This design was run with modified .lib files in place of the original ASAP7 PDK's. Gate delays, capacitances and power were changed (see the excerpt below), so these are not the results of the original ASAP7. The PDK's .lef, .gds and wire RC files are unchanged.

**config.mk**
```make
export PLATFORM = asap7
export DESIGN_NAME = scalable_mac_acc
export DESIGN_NICKNAME = d
export VERILOG_FILES = /design/src/rtl/scalable_mac_acc.sv
export SDC_FILE = /design/constraint.sdc
export NUM_CORES = 1
export LEC_CHECK = 0
export BUFFER_PORTS_ARGS = -buffer_cell BUFx2_ASAP7_75t_R
export CAP_MARGIN = 20
export CORE_MARGIN = 1
export CORE_UTILIZATION = 40
export CORNER = WC
export CTS_CLUSTER_DIAMETER = 5
export DETAILED_ROUTE_END_ITERATION = 8
export GPL_TIMING_DRIVEN = 0
export PLACE_DENSITY = 0.61
export RECOVER_POWER = 50
export SYNTH_ARGS = -nofsm -noshare
export SYNTH_HDL_FRONTEND = slang
export SYNTH_SLANG_ARGS = --single-unit
export TNS_END_PERCENT = 20
export WC_NLDM_LIB_FILES = /design/modified/asap7sc7p5t_AO_RVT_SS_nldm_211120.lib /design/modified/asap7sc7p5t_INVBUF_RVT_SS_nldm_220122.lib /design/modified/asap7sc7p5t_OA_RVT_SS_nldm_211120.lib /design/modified/asap7sc7p5t_SIMPLE_RVT_SS_nldm_211120.lib /design/modified/asap7sc7p5t_SEQ_RVT_SS_nldm_220123.lib
```
**constraint.sdc**
```tcl
# times in ps, capacitances in fF
create_clock -name clk -period 860 [get_ports clk]
set_input_delay 86 -clock clk [delete_from_list [all_inputs] [get_ports clk]]
set_output_delay 86 -clock clk [all_outputs]
set_load 2 [all_outputs]
```
**src/rtl/scalable_mac_acc.sv**
```systemverilog
// scalable_mac_acc: four-lane precision-scalable signed MAC accumulator with valid/ready handshakes.
// Define SCALABLE_MAC_ACC_SATURATE_EN for saturating lane adds and a sticky ovf flag; otherwise adds wrap.
module scalable_mac_acc #(
   parameter int ACT_W = 8,
   parameter int WGT_W = 8,
   parameter int ACC_W = 20
) (
   input  logic                    clk,
   input  logic                    rstn,
   input  logic                    in_valid,
   output logic                    in_ready,
   input  logic                    in_last,
   input  logic [1:0]              prec,
   input  logic signed [ACT_W-1:0] act,
   input  logic [WGT_W-1:0]        wgt,
   output logic                    out_valid,
   input  logic                    out_ready,
   output logic [4*ACC_W-1:0]      result,
   output logic                    ovf
);
   localparam int HW = WGT_W / 2;
   localparam int QW = WGT_W / 4;

   typedef enum logic [1:0] {IDLE, ACC, DRAIN, OUT} state_t;

   state_t                  state;
   logic [1:0]              mode_r;
   logic [1:0]              eff_mode;
   logic                    rdy_r;
   logic                    ovld_r;
   logic                    accept;
   logic                    vld_p1;
   logic signed [ACC_W-1:0] act_x;
   logic signed [ACC_W-1:0] wf;
   logic signed [ACC_W-1:0] wh      [2];
   logic signed [ACC_W-1:0] wq      [4];
   logic signed [ACC_W-1:0] prod_c  [4];
   logic signed [ACC_W-1:0] prod_p1 [4];
   logic signed [ACC_W-1:0] acc_p2  [4];

`ifdef SCALABLE_MAC_ACC_SATURATE_EN
   localparam logic signed [ACC_W-1:0] ACC_MAX = {1'b0, {(ACC_W-1){1'b1}}};
   localparam logic signed [ACC_W-1:0] ACC_MIN = {1'b1, {(ACC_W-1){1'b0}}};

   function automatic logic lane_ovf(input logic signed [ACC_W-1:0] a,
                                     input logic signed [ACC_W-1:0] b);
      logic [ACC_W:0] s;
      s = {a[ACC_W-1], a} + {b[ACC_W-1], b};
      return s[ACC_W] != s[ACC_W-1];
   endfunction

   function automatic logic signed [ACC_W-1:0] lane_add(input logic signed [ACC_W-1:0] a,
                                                       input logic signed [ACC_W-1:0] b);
      logic [ACC_W:0] s;
      s = {a[ACC_W-1], a} + {b[ACC_W-1], b};
      if (s[ACC_W] != s[ACC_W-1])
         return s[ACC_W] ? ACC_MIN : ACC_MAX;
      return s[ACC_W-1:0];
   endfunction
`else
   function automatic logic signed [ACC_W-1:0] lane_add(input logic signed [ACC_W-1:0] a,
                                                       input logic signed [ACC_W-1:0] b);
      return a + b;
   endfunction
`endif

   assign accept    = in_valid && rdy_r;
   assign in_ready  = rdy_r;
   assign out_valid = ovld_r;
   // The first beat of a vector picks the mode straight from prec; later beats use the latched copy.
   assign eff_mode  = (state == IDLE) ? prec : mode_r;

   always_comb begin
      act_x = ACC_W'(act);
      wf    = ACC_W'($signed(wgt));
      for (int k = 0; k < 2; k++) wh[k] = ACC_W'($signed(wgt[k*HW +: HW]));
      for (int k = 0; k < 4; k++) wq[k] = ACC_W'($signed(wgt[k*QW +: QW]));
      for (int k = 0; k < 4; k++) prod_c[k] = '0;
      case (eff_mode)
         2'b01:   for (int k = 0; k < 2; k++) prod_c[k] = act_x * wh[k];
         2'b10:   for (int k = 0; k < 4; k++) prod_c[k] = act_x * wq[k];
         default: prod_c[0] = act_x * wf;
      endcase
   end

   always_ff @(posedge clk or negedge rstn) begin
      if (!rstn) begin
         state  <= IDLE;
         mode_r <= 2'b00;
         rdy_r  <= 1'b0;
         ovld_r <= 1'b0;
      end else begin
         case (state)
            IDLE: begin
               rdy_r <= !(accept && in_last);
               if (accept) begin
                  mode_r <= prec;
                  state  <= in_last ? DRAIN : ACC;
               end
            end
            ACC: begin
               if (accept && in_last) begin
                  state <= DRAIN;
                  rdy_r <= 1'b0;
               end
            end
            DRAIN: begin
               state  <= OUT;
               ovld_r <= 1'b1;
            end
            OUT: begin
               if (out_ready) begin
                  state  <= IDLE;
                  ovld_r <= 1'b0;
                  rdy_r  <= 1'b1;
               end
            end
            default: state <= IDLE;
         endcase
      end
   end

   // Stage 1: lane products registered on the acceptance edge
   always_ff @(posedge clk or negedge rstn) begin
      if (!rstn) begin
         vld_p1 <= 1'b0;
         for (int k = 0; k < 4; k++) prod_p1[k] <= '0;
      end else begin
         vld_p1 <= accept;
         for (int k = 0; k < 4; k++) prod_p1[k] <= accept ? prod_c[k] : '0;
      end
   end

   // Stage 2: per-lane accumulation, cleared on the result handshake
   always_ff @(posedge clk or negedge rstn) begin
      if (!rstn) begin
         for (int k = 0; k < 4; k++) acc_p2[k] <= '0;
      end else if (ovld_r && out_ready) begin
         for (int k = 0; k < 4; k++) acc_p2[k] <= '0;
      end else if (vld_p1) begin
         for (int k = 0; k < 4; k++) acc_p2[k] <= lane_add(acc_p2[k], prod_p1[k]);
      end
   end

`ifdef SCALABLE_MAC_ACC_SATURATE_EN
   logic ovf_r;
   logic ovf_c;

   always_comb begin
      ovf_c = 1'b0;
      for (int k = 0; k < 4; k++) ovf_c = ovf_c | lane_ovf(acc_p2[k], prod_p1[k]);
   end

   always_ff @(posedge clk or negedge rstn) begin
      if (!rstn)                  ovf_r <= 1'b0;
      else if (ovld_r && out_ready) ovf_r <= 1'b0;
      else if (vld_p1 && ovf_c)   ovf_r <= 1'b1;
   end

   assign ovf = ovf_r;
`else
   assign ovf = 1'b0;
`endif

   always_comb begin
      result = '0;
      for (int k = 0; k < 4; k++) result[k*ACC_W +: ACC_W] = acc_p2[k];
   end
endmodule

```
**asap7_excerpts/config.mk**
```make
# Excerpt of asap7/config.mk
# A value set with ?= is a default, which the design's own settings replace.
export DONT_USE_CELLS          = *x1p*_ASAP7* *xp*_ASAP7*
export DONT_USE_CELLS          += SDF* ICG*
export PLACE_DENSITY ?= 0.60
export MIN_ROUTING_LAYER       ?= M2
export MIN_CLK_ROUTING_LAYER   ?= M4
export MAX_ROUTING_LAYER       ?= M7
```
**asap7_excerpts/tech.lef**
```lef
# Excerpt of asap7/lef/asap7_tech_1x_201209.lef
LAYER M2
  TYPE ROUTING ;
  DIRECTION HORIZONTAL ;
  WIDTH 0.018 ;
  PITCH 0.045 0.036 ;
END M2
LAYER M3
  TYPE ROUTING ;
  DIRECTION VERTICAL ;
  PITCH 0.036 ;
  WIDTH 0.018 ;
END M3
LAYER M4
  TYPE ROUTING ;
  DIRECTION HORIZONTAL ;
  PITCH 0.048 ;
  WIDTH 0.024 ;
END M4
LAYER M5
  TYPE ROUTING ;
  DIRECTION VERTICAL ;
  PITCH 0.048 ;
  WIDTH 0.024 ;
END M5
LAYER M6
  TYPE ROUTING ;
  DIRECTION HORIZONTAL ;
  PITCH 0.064 ;
  WIDTH 0.032 ;
END M6
LAYER M7
  TYPE ROUTING ;
  DIRECTION VERTICAL ;
  PITCH 0.064 ;
  WIDTH 0.032 ;
  TYPE ROUTING ;
  DIRECTION VERTICAL ;
END M7
# Excerpt of asap7/lef/asap7sc7p5t_28_R_1x_220121a.lef
SITE asap7sc7p5t
  CLASS CORE ;
  SIZE 0.054 BY 0.270 ;
END asap7sc7p5t
```
**asap7_excerpts/setRC.tcl**
```tcl
# Excerpt of asap7/setRC.tcl
# Resistance in kohm and capacitance in fF, per um of wire. Final timing uses extracted values instead.
set_layer_rc -layer M2 -resistance 4.62311E-02 -capacitance 1.84542E-01
set_layer_rc -layer M3 -resistance 3.63251E-02 -capacitance 1.53955E-01
set_layer_rc -layer M4 -resistance 2.03083E-02 -capacitance 1.89434E-01
set_layer_rc -layer M5 -resistance 1.93005E-02 -capacitance 1.71593E-01
set_layer_rc -layer M6 -resistance 1.18619E-02 -capacitance 1.76146E-01
set_layer_rc -layer M7 -resistance 1.25311E-02 -capacitance 1.47030E-01
set_wire_rc -signal -resistance 3.23151E-02 -capacitance 1.73323E-01
set_wire_rc -clock -resistance 5.13971E-02 -capacitance 1.44549E-01
```
**asap7_excerpts/modified/cells.lib**
```liberty
/* modified .lib (not the original values) */
/* Excerpt of the modified library that the flow read. Cells: for some kinds of gate, the type with
   the most instances after synthesis (run 1). It also covers part of the worst setup path after
   synthesis (run 1). Delay tables are given for some arcs of that path, cut to the rows and columns
   near its slews and loads. Where several tables fit an arc's edges, the slowest sets its delay;
   tables that set no delay on this path are left out. Further tables are examples, with their first
   few index points only. Units and nominal conditions, the same in each file, are given once. Other
   cells, attributes and tables are omitted. */
/* /design/modified/asap7sc7p5t_AO_RVT_SS_nldm_211120.lib (modified) */
library (asap7sc7p5t_AO_RVT_SS_nldm_211120) {
  delay_model : table_lookup;
  capacitive_load_unit (1,ff);
  leakage_power_unit : "1pW";
  time_unit : "1ps";
  voltage_unit : "1V";
  nom_voltage : 0.63;
  lu_table_template (delay_template_7x7_x1) {
    variable_1 : input_net_transition;
    variable_2 : total_output_net_capacitance;
  }
  cell (AO21x1_ASAP7_75t_R) {
    area : 0.08748;
    leakage_power () {
      value : 1069.03;
    }
    pin (Y) {
      direction : output;
      function : "(A1 * A2) + (B)";
      max_capacitance : 46.08;
    }
    pin (A1) {
      direction : input;
      capacitance : 0.421895;
    }
    pin (A2) {
      direction : input;
      capacitance : 0.433167;
    }
    pin (B) {
      direction : input;
      capacitance : 0.433896;
    }
  }
  cell (AO221x1_ASAP7_75t_R) {
    area : 0.1458;
    pin (Y) {
      direction : output;
      function : "(A1 * A2) + (B1 * B2) + (C)";
      max_capacitance : 46.08;
      timing () {
        related_pin : "C";
        timing_sense : positive_unate;
        timing_type : combinational;
        when : "(A1 * !A2 * B1 * !B2)";
        cell_fall (delay_template_7x7_x1) {
          index_1 ("10, 20");
          index_2 ("0.72, 1.44, 2.88");
          values ( \
            "39.7973, 44.6268, 52.5087", \
            "41.7146, 46.5423, 54.4375" \
          );
        }
      }
    }
    pin (A1) {
      direction : input;
      capacitance : 0.358467;
    }
    pin (A2) {
      direction : input;
      capacitance : 0.331828;
    }
    pin (B1) {
      direction : input;
      capacitance : 0.396598;
    }
    pin (B2) {
      direction : input;
      capacitance : 0.36987;
    }
    pin (C) {
      direction : input;
      capacitance : 0.367274;
    }
  }
}
/* /design/modified/asap7sc7p5t_INVBUF_RVT_SS_nldm_220122.lib (modified) */
library (asap7sc7p5t_INVBUF_RVT_SS_nldm_211120) {
  lu_table_template (delay_template_7x7_x1) {
    variable_1 : input_net_transition;
    variable_2 : total_output_net_capacitance;
  }
  cell (BUFx2_ASAP7_75t_R) {
    area : 0.0729;
    leakage_power () {
      value : 1640.73;
    }
    pin (Y) {
      direction : output;
      function : "A";
      max_capacitance : 92.16;
      timing () {
        related_pin : "A";
        timing_sense : positive_unate;
        timing_type : combinational;
        cell_fall (delay_template_7x7_x1) {
          index_1 ("5, 10, 20, 40");
          index_2 ("2.88, 5.76, 11.52, 23.04");
          values ( \
            "21.0192, 26.154, 35.5541, 53.8173", \
            "22.0834, 27.2254, 36.635, 54.8974", \
            "24.4445, 29.5797, 39.006, 57.2872", \
            "29.0196, 34.1343, 43.4628, 61.7014" \
          );
        }
      }
    }
    pin (A) {
      direction : input;
      capacitance : 0.440655;
    }
  }
  cell (INVx1_ASAP7_75t_R) {
    area : 0.04374;
    leakage_power () {
      value : 1011.24;
    }
    pin (Y) {
      direction : output;
      function : "!A";
      max_capacitance : 46.08;
      timing () {
        related_pin : "A";
        timing_sense : negative_unate;
        timing_type : combinational;
        cell_fall (delay_template_7x7_x1) {
          index_1 ("20, 40, 80");
          index_2 ("2.88, 5.76");
          values ( \
            "23.2884, 36.6905", \
            "30.6472, 44.0376", \
            "42.2667, 58.8902" \
          );
        }
      }
    }
    pin (A) {
      direction : input;
      capacitance : 0.503526;
    }
  }
}
/* /design/modified/asap7sc7p5t_OA_RVT_SS_nldm_211120.lib (modified) */
library (asap7sc7p5t_OA_RVT_SS_nldm_211120) {
  lu_table_template (delay_template_7x7_x1) {
    variable_1 : input_net_transition;
    variable_2 : total_output_net_capacitance;
  }
  cell (OA211x2_ASAP7_75t_R) {
    area : 0.11664;
    pin (Y) {
      direction : output;
      function : "(A1 * B * C) + (A2 * B * C)";
      max_capacitance : 92.16;
      timing () {
        related_pin : "C";
        timing_sense : positive_unate;
        timing_type : combinational;
        when : "(A1 * A2 * B)";
        cell_fall (delay_template_7x7_x1) {
          index_1 ("10, 20");
          index_2 ("1.44, 2.88, 5.76");
          values ( \
            "50.0625, 55.5904, 64.2617", \
            "53.0251, 58.5622, 67.1908" \
          );
        }
      }
    }
    pin (A1) {
      direction : input;
      capacitance : 0.434417;
    }
    pin (A2) {
      direction : input;
      capacitance : 0.462147;
    }
    pin (B) {
      direction : input;
      capacitance : 0.350344;
    }
    pin (C) {
      direction : input;
      capacitance : 0.36015;
    }
  }
  cell (OAI21x1_ASAP7_75t_R) {
    area : 0.11664;
    leakage_power () {
      value : 2481.97;
    }
    pin (Y) {
      direction : output;
      function : "(!A1 * !A2) + (!B)";
      max_capacitance : 46.08;
    }
    pin (A1) {
      direction : input;
      capacitance : 0.98711;
    }
    pin (A2) {
      direction : input;
      capacitance : 0.839392;
    }
    pin (B) {
      direction : input;
      capacitance : 1.12086;
    }
  }
}
/* /design/modified/asap7sc7p5t_SIMPLE_RVT_SS_nldm_211120.lib (modified) */
library (asap7sc7p5t_SIMPLE_RVT_SS_nldm_211120) {
  lu_table_template (delay_template_7x7_x1) {
    variable_1 : input_net_transition;
    variable_2 : total_output_net_capacitance;
  }
  power_lut_template (power_template_7x7_x1) {
    variable_1 : input_transition_time;
    variable_2 : total_output_net_capacitance;
  }
  cell (AND2x2_ASAP7_75t_R) {
    area : 0.08748;
    leakage_power () {
      value : 1513.17;
    }
    pin (Y) {
      direction : output;
      function : "(A * B)";
      max_capacitance : 92.16;
    }
    pin (A) {
      direction : input;
      capacitance : 0.451971;
    }
    pin (B) {
      direction : input;
      capacitance : 0.495292;
    }
  }
  cell (AND5x1_ASAP7_75t_R) {
    area : 0.11664;
    pin (Y) {
      direction : output;
      function : "(A * B * C * D * E)";
      max_capacitance : 368.64;
      timing () {
        related_pin : "C";
        timing_sense : positive_unate;
        timing_type : combinational;
        cell_rise (delay_template_7x7_x1) {
          index_1 ("5, 10, 20");
          index_2 ("5.76, 11.52");
          values ( \
            "85.8351, 122.068", \
            "87.0607, 123.316", \
            "89.1491, 125.41" \
          );
        }
      }
    }
    pin (A) {
      direction : input;
      capacitance : 0.485834;
    }
    pin (B) {
      direction : input;
      capacitance : 0.437417;
    }
    pin (C) {
      direction : input;
      capacitance : 0.43608;
    }
    pin (D) {
      direction : input;
      capacitance : 0.435789;
    }
    pin (E) {
      direction : input;
      capacitance : 0.474189;
    }
  }
  cell (FAx1_ASAP7_75t_R) {
    area : 0.20412;
    leakage_power () {
      value : 2414.22;
    }
    pin (CON) {
      direction : output;
      function : "(!A * !B) + (!A * !CI) + (!B * !CI)";
      max_capacitance : 46.08;
      internal_power () {
        related_pin : "CI";
        when : "(!A * B)";
        rise_power (power_template_7x7_x1) {
          index_1 ("5, 10");
          index_2 ("0.72, 1.44, 2.88");
          values ( \
            "0.214881, 0.215646, 0.216653", \
            "0.213571, 0.214892, 0.216151" \
          );
        }
      }
    }
    pin (SN) {
      direction : output;
      function : "(A * B * !CI) + (A * !B * CI) + (!A * B * CI) + (!A * !B * !CI)";
      max_capacitance : 46.08;
      timing () {
        related_pin : "CON";
        timing_sense : negative_unate;
        timing_type : combinational_fall;
        when : "(A * B * !CI)";
        cell_fall (delay_template_7x7_x1) {
          index_1 ("20, 40, 80");
          index_2 ("0.72, 1.44");
          values ( \
            "9.18678, 11.729", \
            "12.251, 15.3801", \
            "16.3382, 20.6623" \
          );
        }
      }
    }
    pin (A) {
      direction : input;
      capacitance : 1.49646;
    }
    pin (B) {
      direction : input;
      capacitance : 1.6374;
    }
    pin (CI) {
      direction : input;
      capacitance : 1.24253;
    }
  }
  cell (NAND2x1_ASAP7_75t_R) {
    area : 0.08748;
    leakage_power () {
      value : 662.935;
    }
    pin (Y) {
      direction : output;
      function : "(!A) + (!B)";
      max_capacitance : 46.08;
      timing () {
        related_pin : "A";
        timing_sense : negative_unate;
        timing_type : combinational;
        cell_rise (delay_template_7x7_x1) {
          index_1 ("20, 40");
          index_2 ("0.72, 1.44");
          values ( \
            "17.6803, 21.8551", \
            "23.5312, 28.3123" \
          );
        }
      }
    }
    pin (A) {
      direction : input;
      capacitance : 1.02664;
    }
    pin (B) {
      direction : input;
      capacitance : 1.02613;
    }
  }
  cell (NOR2x1_ASAP7_75t_R) {
    area : 0.08748;
    leakage_power () {
      value : 1758.29;
    }
    pin (Y) {
      direction : output;
      function : "(!A * !B)";
      max_capacitance : 46.08;
      timing () {
        related_pin : "A";
        timing_sense : negative_unate;
        timing_type : combinational;
        cell_rise (delay_template_7x7_x1) {
          index_1 ("5, 10");
          index_2 ("0.72, 1.44, 2.88");
          values ( \
            "8.08793, 10.785, 16.1202", \
            "9.03454, 11.7516, 17.1088" \
          );
        }
      }
    }
    pin (A) {
      direction : input;
      capacitance : 1.01542;
    }
    pin (B) {
      direction : input;
      capacitance : 1.03211;
    }
  }
  cell (OR2x2_ASAP7_75t_R) {
    area : 0.08748;
    pin (Y) {
      direction : output;
      function : "(A) + (B)";
      max_capacitance : 92.16;
      timing () {
        related_pin : "B";
        timing_sense : positive_unate;
        timing_type : combinational;
        cell_fall (delay_template_7x7_x1) {
          index_1 ("40, 80, 160");
          index_2 ("1.44, 2.88, 5.76");
          values ( \
            "40.0822, 44.7039, 52.3275", \
            "48.8889, 53.7175, 61.591", \
            "60.5288, 65.6297, 73.7526" \
          );
        }
      }
    }
    pin (A) {
      direction : input;
      capacitance : 0.529798;
    }
    pin (B) {
      direction : input;
      capacitance : 0.54524;
    }
  }
  cell (OR3x1_ASAP7_75t_R) {
    area : 0.08748;
    leakage_power () {
      value : 805.166;
    }
    pin (Y) {
      direction : output;
      function : "(A) + (B) + (C)";
      max_capacitance : 46.08;
    }
    pin (A) {
      direction : input;
      capacitance : 0.61508;
    }
    pin (B) {
      direction : input;
      capacitance : 0.572211;
    }
    pin (C) {
      direction : input;
      capacitance : 0.572795;
    }
  }
  cell (TIEHIx1_ASAP7_75t_R) {
    area : 0.04374;
    leakage_power () {
      value : 1.33165;
    }
    pin (H) {
      direction : output;
      function : "1";
    }
  }
  cell (XNOR2x2_ASAP7_75t_R) {
    area : 0.16038;
    leakage_power () {
      value : 3935.95;
    }
    pin (Y) {
      direction : output;
      function : "(A * B) + (!A * !B)";
      max_capacitance : 92.16;
      timing () {
        related_pin : "A";
        timing_sense : positive_unate;
        timing_type : combinational;
        when : "B";
        cell_rise (delay_template_7x7_x1) {
          index_1 ("5, 10, 20");
          index_2 ("1.44, 2.88, 5.76");
          values ( \
            "18.3688, 21.7587, 27.616", \
            "19.1311, 22.5222, 28.3801", \
            "20.6335, 24.0185, 29.8781" \
          );
        }
      }
      internal_power () {
        related_pin : "B";
        when : "!A";
        rise_power (power_template_7x7_x1) {
          index_1 ("5, 10, 20");
          index_2 ("1.44, 2.88");
          values ( \
            "0.379542, 0.384957", \
            "0.376069, 0.38137", \
            "0.372643, 0.377975" \
          );
        }
      }
    }
    pin (A) {
      direction : input;
      capacitance : 0.956322;
    }
    pin (B) {
      direction : input;
      capacitance : 0.910318;
    }
  }
}
/* /design/modified/asap7sc7p5t_SEQ_RVT_SS_nldm_220123.lib (modified) */
library (asap7sc7p5t_SEQ_RVT_SS_nldm_220123) {
  lu_table_template (delay_template_7x7) {
    variable_1 : input_net_transition;
    variable_2 : total_output_net_capacitance;
  }
  power_lut_template (passive_power_template_7x1) {
    variable_1 : input_transition_time;
  }
  cell (DFFASRHQNx1_ASAP7_75t_R) {
    area : 0.37908;
    leakage_power () {
      value : 2963.25;
    }
    pin (QN) {
      direction : output;
      function : "IQN";
      max_capacitance : 46.08;
      timing () {
        related_pin : "CLK";
        timing_sense : non_unate;
        timing_type : rising_edge;
        cell_rise (delay_template_7x7) {
          index_1 ("5, 10");
          index_2 ("0.72, 1.44");
          values ( \
            "55.0501, 60.9856", \
            "56.3948, 62.341" \
          );
        }
      }
    }
    pin (CLK) {
      direction : input;
      capacitance : 0.494739;
      internal_power () {
        when : "(!D * !RESETN * !SETN * !QN)";
        rise_power (passive_power_template_7x1) {
          index_1 ("5, 10");
          values ( \
            "0.329015, 0.326579" \
          );
        }
      }
    }
    pin (D) {
      direction : input;
      capacitance : 0.601705;
    }
    pin (RESETN) {
      direction : input;
      capacitance : 0.802588;
    }
    pin (SETN) {
      direction : input;
      capacitance : 1.17011;
    }
    ff (IQN,IQNN) {
      clear : "!SETN";
      clocked_on : "CLK";
      next_state : "!D";
      preset : "!RESETN";
    }
  }
}
```
The following results are with the modified .lib, not the original.
# Word level (Yosys, flattened, before mapping)
# Cells that the tools add are included.
# totals
reg_bits	167
in_bits	23
output_inout_bits	83
wordCells	64
# op_classes
n_addsub	4
multipliers	7
n_eq_ne	8
muxes	20
reduce_logical	12
# op_table
operator	count
$mux 80	2
$add 20x20->20	4
$mux 20	4
$pmux 20 s2	2
$mul 8x2->10	4
$mux 40	1
$mul 8x4->12	2
$mul 8x8->16	1
$mux 2	5
$pmux 2 s4	1
$eq 2x2->1 const B	3
$ne 2x2->1 const B	3
$reduce_and 3->1	2
$eq 2x1->1 const B	2
$reduce_and 2->1	2
$reduce_bool 2->1	2
$logic_and 1x1->1	3
$mux 1	3
$pmux 1 s3	1
$reduce_bool 3->1	1
$logic_not 2->1	1
$pmux 1 s2	1
$logic_not 1->1	1

# Depth between registers and ports, before layout
# Gate-level depths: netlist (run 1).
# logic_depth
ltp_word	5
mapped_depth	23
ltp_nobuf	23

# Least setup slack after synthesis (run 1)
# Ideal clock, no wire load.
# synth_path
path_type	input-to-reg
from	in wgt[2]
to	reg prod_p1[73] (netlist name)
setup_time_ps	24.8
t_arrival_ps	748.5
required_time_ps	835.2
path_slack_ps	86.7
cell_stages	19
path_buffers	2
cell_sequence	BUFx2 BUFx2 NAND2x1 INVx1 FAx1 INVx1 FAx1 INVx1 FAx1 INVx1 FAx1 OR2x2 AO32x1 OA211x2 AO221x1 OA211x2 NAND2x1 AND5x1 OR4x1
# synth_between
elab_chain_len	3
elab_cells_between_ends	4
cone_classes	mul (2); mux (2)
# synth_rtl
element	line_no	source
from (decl)	15	input logic [WGT_W-1:0] wgt,
$mul 8x8->16 or $mul 8x4->12 (tied branches)	82, 80	
$pmux 20 s2 (*)	79	case (eff_mode)
$mux 20 (*)	130	for (int k = 0; k < 4; k++) prod_p1[k] <= accept ? prod_c[k] : '0;
to (decl)	38	logic signed [ACC_W-1:0] prod_p1 [4];
# Mark *: on every way between the ends. The rest lies on a longest branch, timed or not.
# A chain may end at the register's enable or synchronous reset.

# Worst setup path in the final report (run 1)
# layout_path
from	in act[7]
to	reg prod_p1[73] (netlist name)
# layout_between
elab_chain_len	3
elab_cells_between_ends	5
cone_classes	mul (3); mux (2)
# layout_rtl
element	line_no	source
from (decl)	14	input logic signed [ACT_W-1:0] act,
$mul 8x8->16 (tied with other cells)	82	default: prod_c[0] = act_x * wf;
$pmux 20 s2 (*)	79	
$mux 20 (*)	130	
# Marked as above.

# Cells and area after synthesis (run 1), for the excerpt's cell types
# synth_cell_usage
lib_cell	count	total_area_um2
INVx1	238	10.410
AND2x2	148	12.947
XNOR2x2	139	22.293
DFFASRHQNx1	135	51.176
BUFx2	109	7.946
FAx1	101	20.616
AO21x1	81	7.086
NAND2x1	63	5.511
OR3x1	61	5.336
OAI21x1	47	5.482
NOR2x1	38	3.324
OR2x2	30	2.624
OA211x2	21	2.449
AO221x1	8	1.166
AND5x1	7	0.816
TIEHIx1	1	0.044
other types (28)	316	37.762
total	1543	196.990

# Cell delays on the worst setup path before layout (run 1)
# Ideal clock, no wire load.
# synth_launch
path_type	input-to-reg
port_arrival_ps	86.0
# synth_path_arcs
lib_cell	pins	edge_in_out	in_slew_ps	fanout	load_cap_fF	arc_delay_ps	t_out_ps
BUFx2	A->Y	fall->fall	0.0	7	5.27	24.2	110.2
BUFx2	A->Y	fall->fall	21.6	10	6.37	30.9	141.2
NAND2x1	B->Y	fall->rise	25.0	3	2.32	26.1	167.2
INVx1	A->Y	rise->fall	39.2	3	4.77	39.1	206.4
FAx1	B->CON	fall->rise	50.8	2	1.94	31.0	237.3
FAx1	CON->SN	rise->fall	45.8	1	0.50	11.9	249.2
INVx1	A->Y	fall->rise	19.3	1	1.24	17.7	266.9
FAx1	CI->SN	rise->fall	22.4	1	0.50	27.7	294.6
INVx1	A->Y	fall->rise	18.8	1	1.64	20.0	314.6
FAx1	B->SN	rise->fall	27.3	1	0.50	28.7	343.3
INVx1	A->Y	fall->rise	17.1	1	1.64	19.4	362.8
FAx1	B->SN	rise->fall	27.0	6	3.04	68.6	431.3
OR2x2	B->Y	fall->fall	50.9	2	0.70	40.1	471.4
AO32x1	A3->Y	fall->fall	13.2	1	0.35	38.3	509.7
OA211x2	C->Y	fall->fall	13.2	2	0.80	48.5	558.3
AO221x1	C->Y	fall->fall	18.7	1	0.35	39.0	597.2
OA211x2	B->Y	fall->fall	13.5	4	2.79	54.0	651.2
NAND2x1	A->Y	fall->rise	27.6	1	0.44	18.2	669.3
AND5x1	C->Y	rise->rise	18.0	1	0.56	56.0	725.3
OR4x1	C->Y	rise->rise	22.3	1	0.60	23.2	748.5
# synth_capture
t_arrival_ps	748.5
required_time_ps	835.2
path_slack_ps	86.7

The following results are with the modified .lib, not the original.
==> flow_summary_export.csv, run 1 <==
group,metric,value,unit
timing,max-slew-margin-rel,14.0,%
die,start_util,40.7,%
clock_tree,cts_buffers,17,
setup_path,critical_path_class,"input port to flop",
setup_path,cp_cell_sequence,"BUFx2, BUFx2, NAND2x1, INVx1, FAx1, INVx1, FAx1, INVx1, FAx1, INVx1, FAx1, OR2x2, AO32x1, OA211x2, AO221x1, OA211x2, NAND2x1, AND5x1, OR4x1",
setup_path,cp-end-kind,"flop",
timing,finalClockSkew,6.93,ps
setup_path,slowest_stage,"FAx1",
global_route,grt_pass1_wl,6850,um
route,vias,13900,
route,dr_wl_m3,2230,um
route,routed_wl,4380,um
route,drt_iter0_drc,367,
synthesis,synthCells,1543,
clock_tree,postCtsSetupBuffers,0,
hold_path,hp-class,"input port to flop",
global_route,grt_use_total,9.15,%
run_status,status,"finished clean",
place,io_buffers,94,
route,ant_nets,0,
setup_path,cp.arrival,829,ps
cells_and_area,drive_gt1_share,40.3,%
global_route,grt_overflow,0,
place,post-dp-hpwl,3600,um
route,drc,0,
die,die_h,24.2,um
place,dp_cells,1935,
place,gp_routability_congestion,0.587,
timing,finalCritPeriodShare,92.4,%
clock_tree,cts_hold_buf,0,
timing,slew_viol_final,0,
synthesis,synth-async-reset-ratio,100,%
synthesis,netlist_top_cells_count,"INVx1 (238), AND2x2 (148), XNOR2x2 (139)",
clock_tree,tritoncts,"done",
pwr,leakage,2260,nW
die,io_pins,106,
global_route,grt_pass1_vias,12900,
die,row_count,81,
route,via_per_inst,7.09,
cells_and_area,fin_nets,1916,
route,wirelength_m2,1720,um
die,dieArea,585,um^2
timing,period_needed,794,ps
clock_tree,cts.sinks,135,
synthesis,yosys_most_used_dff,"DFFASRHQNx1",
setup_path,path_max_fanout,10,
synthesis,yosys-top-cells-area,"DFFASRHQNx1 (26%), XNOR2x2 (11%), FAx1 (10%), AND2x2 (6.6%), INVx1 (5.3%)",
timing,max_freq,1260,MHz
setup_path,cpPeakStageDelay,81,ps
die,die_w,24.2,um
timing,tightest_slew,275,ps
die,core_area,484,um^2
clock_tree,clk_latency,69,ps
synthesis,seq_area_frac_synth,26.0,%
synthesis,syn_avg_cell_area,0.128,um^2
cells_and_area,fin_cells,1967,
synthesis,synth_top_cell_area_share,26.0,%
pwr,powerDensity,5800,nW/um^2
timing,fin_tns_setup,0,ps
synthesis,synth_area,197,um^2
cells_and_area,antennaDiodeCount,0,
cells_and_area,fillers,2549,
global_route,grt_max_degree,53,
clock_tree,cts_resized,0,
clock_tree,clk_pin_slew_worst_paths,12,ps
route,drtPass1Iterations,4,
setup_path,worstPathRequired,895,ps
synthesis,synth.distinct_cells,44,
clock_tree,clockBufferDepth,2,
route,dr_wl_m4,347,um
synthesis,synth.most_common_cell,"INVx1",
run,cap_violations,0,
setup_path,crit_path_start_kind,"input port",
synthesis,yosysWarnings,1,
synthesis,synth_seq_cells,135,
pwr,peakVddDrop,2.14,mV
synthesis,yosysTopAreaCell,"DFFASRHQNx1",
cells_and_area,synthToLayoutAreaGrowth,14.0,%
pwr,p_total,1.30,mW
route,wire_per_inst,2.23,um
clock_tree,clockRootBuffer,"BUFx8",
timing,setup_viol,0,
timing,grt_setup_unrepaired,"no",
timing,timing.final.hold_violations,0,
clock_tree,cts.htree.levels,4,
==> worst max-delay path: cells and delay by family <==
family          cells  cell delay, ps
compound gates      4             188
simple gates        5             190
fa+ha+maj           4             193
buf+inv             6             165
==> power breakdown <==
| group | leakage [nW] | switching, mW | internal (mW) | total, mW |
|---|---|---|---|---|
| Combinational | 1890 | 0.318 | 0.413 | 0.733 |
| Clock | 172 | 0.0787 | 0.160 | 0.238 |
| Sequential | 199 | 0.0443 | 0.287 | 0.332 |
==> kinds of logic (layout without fill, tap and decap cells) <==
kind of cell,Yosys count,in the layout,synth area share (%)
other,2,136,0.0444
flip-flops,135,135,26.0
buffers and inverters,350,478,9.48
AND/OR/NAND/NOR,467,467,21.3
adder cells (fa/ha/maj),159,159,14.3
XOR/XNOR,171,171,13.9
AO/OA/AOI/OAI,259,259,15.0
==> path summary, 6_finish.rpt <==
kind	start	endpoint	slack, ps	cells past startpoint
worst max-delay path	act[7]	prod_p1[73]	66	19
worst min register to register	state[1]	state[0]	78	1
min in group asynchronous	rstn	result[35]	49	1
max in group asynchronous	rstn	result[42]	460	3
worst max register to register	result[0]	result[19]	184	23
worst min-delay path	out_ready	result[55]	47	2
==> flip-flops by register name, summed over array words and instances, names as in the netlist <==
register	cells
state	2
vld_p1	1
out_valid	1
in_ready	1
prod_p1	48
mode_r	2
result	80
==> stage by stage <==
stage / hold WS, ps / area, um^2 / util [%] / worst slack (ps)
after detailed placement: 78.4 / 215 / 44.5 / 6.61
after floorplan: 65.4 / 203 / - / 86.7
after CTS: 35.3 / 225 / 46.5 / 69.8
after global routing: 45.3 / 225 / 46.4 / 43.4
after global placement: 76.7 / 214 / 44.3 / 15.4
final: 46.7 / 225 / 46.4 / 65.7
==> placed cells by master, fill, tap and decap left out, drive strengths merged, types with 21 or more instances in the layout <==
cell / synthesis / final
BUF: 112 / 229
NAND2: 64 / 64
INV: 238 / 241
OAI21: 47 / 47
OA211: 21 / 21
NOR2: 38 / 38
AND2: 148 / 148
FA: 101 / 101
OR3: 61 / 61
AO21: 81 / 81
AND3: 79 / 79
OA21: 40 / 40
OR2: 30 / 30
DFFASRHQN: 135 / 135
XNOR2: 139 / 139
TIEHI: 1 / 135
MAJ: 58 / 58
XOR2: 32 / 32
==> per-layer routing <==
metal  up-vias  GRT usage (%)  part of all wire [%]
M7           -              0                     0
M6           0              0                     0
M5           0           1.63                   1.8
M4          78           1.70                   7.9
M3         695           19.1                    51
M2        8045           22.1                    39
M1        5129              -                     -
==> layout make-up <==
cell class	instances	area [um^2]	share of cell area, %
Timing Repair Buffer	96	7.00	3.12
Clock inverter	11	2.99	1.33
Tie cell	136	5.95	2.65
Buffer	112	8.27	3.68
Inverter	238	10.4	4.63
Multi-Input combinational cell	1056	127	56.6
Sequential cell	135	51.2	22.8
Clock buffer	21	7.06	3.14
Tap cell	162	4.72	2.10
Note: power is estimated with default switching activity, not from simulation.
==> inputs of run 2 (changes only) <==
--- a/config.mk
+++ b/config.mk
@@ -8,12 +8,12 @@
 export BUFFER_PORTS_ARGS = -buffer_cell BUFx2_ASAP7_75t_R
 export CAP_MARGIN = 20
 export CORE_MARGIN = 1
-export CORE_UTILIZATION = 40
+export CORE_UTILIZATION = 55
 export CORNER = WC
 export CTS_CLUSTER_DIAMETER = 5
 export DETAILED_ROUTE_END_ITERATION = 8
 export GPL_TIMING_DRIVEN = 0
-export PLACE_DENSITY = 0.61
+export PLACE_DENSITY = 0.78
 export RECOVER_POWER = 50
 export SYNTH_ARGS = -nofsm -noshare
 export SYNTH_HDL_FRONTEND = slang
The following results are with the modified .lib, not the original.
==> run 2 against run 1 <==
Against the previous run:
- non-clock buffer count stayed put
- count of clock-buffer cells in the layout decreased by 2
- maximum frequency increased by 2.3%
- via count up 0.99%
- power is 6.4% lower
- cell area shrank 1.7%
- register-to-register slack is essentially flat
- first-iteration DRC count fell by 23%
- sequential share of layout area grew 0.39 points
- combinational power is essentially flat
- utilization is 17 points higher
- critical path depth stayed put
- critical endpoint unchanged
==> flow_summary_export.csv, run 2 (synthesis results as in run 1) <==
group,metric,value,unit
run_status,status,"finished clean",
pwr,clockPowerShare,13.0,%
cells_and_area,largest_reg_flops,80,
pwr,switching_share,35.0,%
setup_path,r2r-start,"result[0]",
timing,max-slew-margin-rel,23.6,%
timing,slew_viol_final,0,
route,drc,0,
hold_path,hold_depth,2,
setup_path,slowest_stage,"FAx1",
die,io_pins,106,
global_route,m2_usage,26.4,%
cells_and_area,final_cell_mix,"INVx1 (240), BUFx2 (205), AND2x2 (148)",
die,start_util,56.1,%
clock_tree,cts_buffers,17,
setup_path,critical_path_class,"input port to flop",
clock_tree,cts.sinks,135,
route,drtPass1Iterations,4,
clock_tree,clk_pin_slew_worst_paths,15,ps
clock_tree,clockBufferDepth,2,
cells_and_area,seq_area,51.2,um^2
route,vias,14100,
timing,timing.final.hold_violations,0,
route,wire_per_inst,2.11,um
timing,finalCritPeriodShare,90.3,%
hold_path,hp-class,"input port to flop",
route,wirelength_m2,1370,um
setup_path,cp.buffers_inverters,6,
cells_and_area,fillers,1811,
cells_and_area,antennaDiodeCount,0,
route,via_per_inst,7.25,
timing,period_needed,777,ps
die,dieArea,438,um^2
route,ant_nets,0,
place,post-dp-hpwl,3380,um
route,dr_wl_m3,2160,um
place,dp_slack,20.3,ps
cells_and_area,drive_gt1_share,40.2,%
hold_path,holdPathEnd,"result[55]",
die,row_count,69,
place,io_buffers,94,
hold_path,worstHoldStart,"out_ready",
route,routed_wl,4100,um
cells_and_area,synthToLayoutAreaGrowth,12.1,%
timing,fin_tns_setup,0,ps
route,dr_wl_m4,461,um
setup_path,cp-end-kind,"flop",
global_route,m3_usage,24.9,%
clock_tree,cts_resized,0,
global_route,grt_pass1_vias,13000,
pwr,peakVddDrop,2.07,mV
global_route,grt_use_total,11.5,%
setup_path,path_max_fanout,10,
die,die_h,20.9,um
clock_tree,cts.htree.levels,4,
pwr,p_switching,0.427,mW
setup_path,rrSetupSlack,185,ps
die,core_area,351,um^2
clock_tree,clk_latency,74,ps
setup_path,cpPeakStageDelay,77,ps
timing,grt_setup_unrepaired,"no",
pwr,power.internal,0.791,mW
setup_path,cp.arrival,817,ps
global_route,grt_use_m4,2.15,%
timing,finalClockSkew,6.11,ps
route,drt_iter0_drc,284,
setup_path,worstPathRequired,901,ps
timing,setup_viol,0,
global_route,grt_max_degree,49,
pwr,powerDensity,5520,nW/um^2
pwr,leakage,2200,nW
setup_path,cp_cell_sequence,"BUFx2, BUFx2, NAND2x1, INVx1, FAx1, INVx1, FAx1, INVx1, FAx1, INVx1, FAx1, OR2x2, AO32x1, OA211x2, AO221x1, OA211x2, NAND2x1, AND5x1, OR4x1",
global_route,grt.busiest_layer,"M2",
global_route,grt_pass1_wl,6500,um
clock_tree,tritoncts,"done",
die,die_w,20.9,um
pwr,p_seq_share,27.1,%
timing,max_freq,1290,MHz
setup_path,crit_path_start_kind,"input port",
cells_and_area,final_common_cell,"INVx1",
pwr,pwr-share-comb,59.8,%
place,gp_routability_congestion,0.606,
timing,tightest_slew,244,ps
setup_path,critPathTopFamily,"simple AND/OR/NAND/NOR gates",
clock_tree,clockRootBuffer,"BUFx4",
clock_tree,cts_hold_buf,0,
setup_path,r2r_cells,23,
timing,setup_ws,83.4,ps
clock_tree,postCtsSetupBuffers,0,
run,cap_violations,0,
cells_and_area,multi_input_area,127,um^2
cells_and_area,fin_nets,1916,
setup_path,r2r-end,"result[19]",
global_route,grt_overflow,0,
==> run 2: cell type report <==
cell class / instances / area share [%]
Clock inverter: 13 / 1.35
Timing Repair Buffer: 96 / 3.17
Inverter: 238 / 4.71
Multi-Input combinational cell: 1056 / 57.5
Tie cell: 136 / 2.69
Sequential cell: 135 / 23.2
Clock buffer: 19 / 1.82
Buffer: 112 / 3.74
Tap cell: 138 / 1.82
==> run 2: worst max-delay path by stage <==
| stage | start | to | slack (ps) | cells after the start |
|---|---|---|---|---|
| after floorplan | wgt[2] | prod_p1[73] | 87 | 19 |
| after global placement | act[7] | prod_p1[73] | 26 | 19 |
| after detailed placement | wgt[2] | prod_p1[73] | 20 | 19 |
| after CTS | wgt[2] | prod_p1[73] | 90 | 19 |
| after global routing | wgt[2] | prod_p1[73] | 61 | 19 |
| final | wgt[2] | prod_p1[73] | 83 | 19 |
==> run 2: per-layer routing <==
| metal | vias to the layer above | share of wire (%) |
|---|---|---|
| M1 | 5126 | - |
| M2 | 7965 | 33 |
| M3 | 891 | 53 |
| M4 | 101 | 11 |
| M5 | 2 | 2.4 |
| M6 | 0 | 0.073 |
| M7 | - | 0 |
==> run 2: stage by stage <==
| step | instances | util (%) | power, mW | hold slack (ps) | instance area (um^2) |
|---|---|---|---|---|---|
| 3_5_place_dp | 1911 | 61.1 | 1.06 | 78.3 | 215 |
| 5_1_grt | 1943 | 62.9 | 1.26 | 33.9 | 221 |
| 4_1_cts | 1943 | 63.1 | 1.22 | 36.6 | 222 |
| 6_report | 1943 | 62.9 | 1.22 | 38.2 | 221 |
| 2_1_floorplan | 1677 | - | 0.953 | 65.4 | 203 |
| 3_3_place_gp | 1909 | 60.9 | 1.05 | 76.5 | 214 |
==> run 2: power groups by stage <==
stage	clock, mW	sequential, mW	combinational, mW
3_5_place_dp	0	0.333	0.730
4_1_cts	0.159	0.331	0.732
5_1_grt	0.165	0.335	0.761
3_3_place_gp	0	0.332	0.721
6_report	0.159	0.331	0.730
2_1_floorplan	0	0.326	0.627
==> inputs of run 3 (changes only) <==
--- a/config.mk
+++ b/config.mk
@@ -10,6 +10,7 @@
 export CORE_MARGIN = 1
 export CORE_UTILIZATION = 55
 export CORNER = WC
+export CTS_BUF_LIST = BUFx8_ASAP7_75t_R
 export CTS_CLUSTER_DIAMETER = 5
 export DETAILED_ROUTE_END_ITERATION = 8
 export GPL_TIMING_DRIVEN = 0
The following results are with the modified .lib, not the original.
==> run 3 against run 2 <==
Against the previous run:
- global-route usage decreased by 0.051 points
- flip-flop and latch count stayed put
- maximum frequency fell by 1.9%
- combinational power is essentially flat
- count of clock-buffer cells in the layout shrank 2
- power is 2.2% lower
- register-to-register slack is essentially flat
- largest power group unchanged
- highest routed layer is now M5
- non-clock buffer count is the same
- die area stayed put
- cell area shrank 0.40%
- critical endpoint unchanged
- clock skew is 1.3 ps lower
- hold slack better by 17 ps
==> flow_summary_export.csv, run 3 (synthesis results as in run 1) <==
group,metric,value,unit
run_status,status,"finished clean",
route,drt_iter0_drc,297,
setup_path,worstPathRequired,887,ps
timing,period_needed,792,ps
setup_path,crit_path_start_kind,"input port",
clock_tree,cts_resized,0,
hold_path,worstHoldStart,"out_ready",
setup_path,cpPeakStageDelay,77,ps
setup_path,cp.buffers_inverters,6,
timing,setup_viol,0,
pwr,powerDensity,5420,nW/um^2
setup_path,r2r_cells,23,
route,wire_per_inst,2.10,um
cells_and_area,antennaDiodeCount,0,
timing,finalClockSkew,4.83,ps
global_route,grt_use_total,11.4,%
setup_path,rrSetupSlack,185,ps
clock_tree,clockBufferDepth,2,
timing,max_freq,1260,MHz
die,row_count,69,
pwr,leakage,2180,nW
place,io_buffers,94,
timing,max-slew-margin-rel,23.6,%
route,drtPass1Iterations,4,
setup_path,cp.arrival,819,ps
cells_and_area,post-route-util,62.7,%
setup_path,cp_cell_sequence,"BUFx2, BUFx2, NAND2x1, INVx1, FAx1, INVx1, FAx1, INVx1, FAx1, INVx1, FAx1, OR2x2, AO32x1, OA211x2, AO221x1, OA211x2, NAND2x1, AND5x1, OR4x1",
clock_tree,clockRootBuffer,"BUFx8",
cells_and_area,largest_reg_flops,80,
cells_and_area,fin_nets,1916,
clock_tree,clk_latency,56,ps
hold_path,hold_depth,2,
setup_path,critPathTopFamily,"simple AND/OR/NAND/NOR gates",
cells_and_area,final_cell_mix,"INVx1 (240), BUFx2 (205), AND2x2 (148)",
die,io_pins,106,
hold_path,hp-class,"input port to flop",
die,start_util,56.1,%
timing,grt_setup_unrepaired,"no",
place,gp_routability_congestion,0.606,
timing,timing.final.hold_violations,0,
global_route,grt_pass1_vias,13000,
clock_tree,tritoncts,"done",
die,die_h,20.9,um
cells_and_area,drive_gt1_share,40.2,%
cells_and_area,final_common_cell,"INVx1",
route,via_per_inst,7.26,
die,dieArea,438,um^2
hold_path,holdPathEnd,"result[55]",
clock_tree,cts.htree.levels,4,
global_route,grt_pass1_wl,6480,um
cells_and_area,fillers,1815,
run,cap_violations,0,
clock_tree,cts_buffers,17,
route,drc,0,
timing,finalCritPeriodShare,92.1,%
setup_path,startpoint,"wgt[2]",
route,routed_wl,4090,um
cells_and_area,synthToLayoutAreaGrowth,11.7,%
route,ant_nets,0,
place,post-dp-hpwl,3380,um
clock_tree,clk_pin_slew_worst_paths,17,ps
setup_path,slowest_stage,"FAx1",
setup_path,path_max_fanout,10,
die,die_w,20.9,um
route,vias,14100,
timing,tightest_slew,244,ps
global_route,grt_overflow,0,
clock_tree,cts_hold_buf,0,
setup_path,r2r-end,"result[19]",
die,core_area,351,um^2
clock_tree,cts.sinks,135,
pwr,peakVddDrop,2.07,mV
setup_path,cp-end-kind,"flop",
timing,fin_tns_setup,0,ps
setup_path,critical_path_class,"input port to flop",
setup_path,r2r-start,"result[0]",
timing,slew_viol_final,0,
global_route,grt_max_degree,49,
clock_tree,postCtsSetupBuffers,0,
==> run 3: changes by cell type in the layout (fill, tap and decap cells not counted) <==
cell | before | now
INVx2 | 0 | 1
BUFx4 | 1 | 0
BUFx10 | 17 | 0
BUFx24 | 1 | 0
INVx4 | 0 | 1
BUFx8 | 0 | 17
==> run 3: worst max path at each step <==
| stage | endpoint | cells past startpoint |
|---|---|---|
| 2_1_floorplan | prod_p1[73] | 19 |
| 3_3_place_gp | prod_p1[73] | 19 |
| 3_5_place_dp | prod_p1[73] | 19 |
| 4_1_cts | prod_p1[73] | 19 |
| 5_1_grt | prod_p1[73] | 19 |
| 6_report | prod_p1[73] | 19 |
==> run 3: routing by layer <==
metal | track usage, % | up-vias | share of wire, % | wire length, um
M7 | 0 | - | 0 | 0
M6 | 0 | 0 | 0 | 0
M5 | 2.23 | 0 | 2.3 | 93
M4 | 2.05 | 90 | 11 | 465
M3 | 24.8 | 940 | 53 | 2160
M2 | 26.3 | 7945 | 34 | 1370
M1 | - | 5125 | - | -
==> run 3: area by class of cell <==
class / count / area, um^2 / area share, %
buffer: 112 / 8.27 / 3.76
clock buffer: 17 / 2.97 / 1.35
sequential: 135 / 51.2 / 23.3
inverter: 238 / 10.4 / 4.73
tie: 136 / 5.95 / 2.70
multi-input combinational: 1056 / 127 / 57.8
timing repair buffer: 96 / 7.00 / 3.18
clock inverter: 15 / 3.13 / 1.42
tap: 138 / 4.02 / 1.83
==> run 3: power by group <==
part | switching, mW | internal [mW]
registers | 0.0441 | 0.286
clock network | 0.0656 | 0.0659
logic | 0.316 | 0.413
total | 0.425 | 0.765
==> run 3: stage by stage <==
stage | setup slack [ps] | hold WS [ps] | area, um^2 | cells | total power, mW
after CTS | 76.1 | 54.6 | 221 | 1943 | 1.19
after floorplan | 86.7 | 65.4 | 203 | 1677 | 0.953
after global placement | 26.3 | 76.5 | 214 | 1909 | 1.05
after detailed placement | 20.3 | 78.3 | 215 | 1911 | 1.06
final | 68.2 | 55.3 | 220 | 1943 | 1.19
after global routing | 46.4 | 53.4 | 220 | 1943 | 1.23
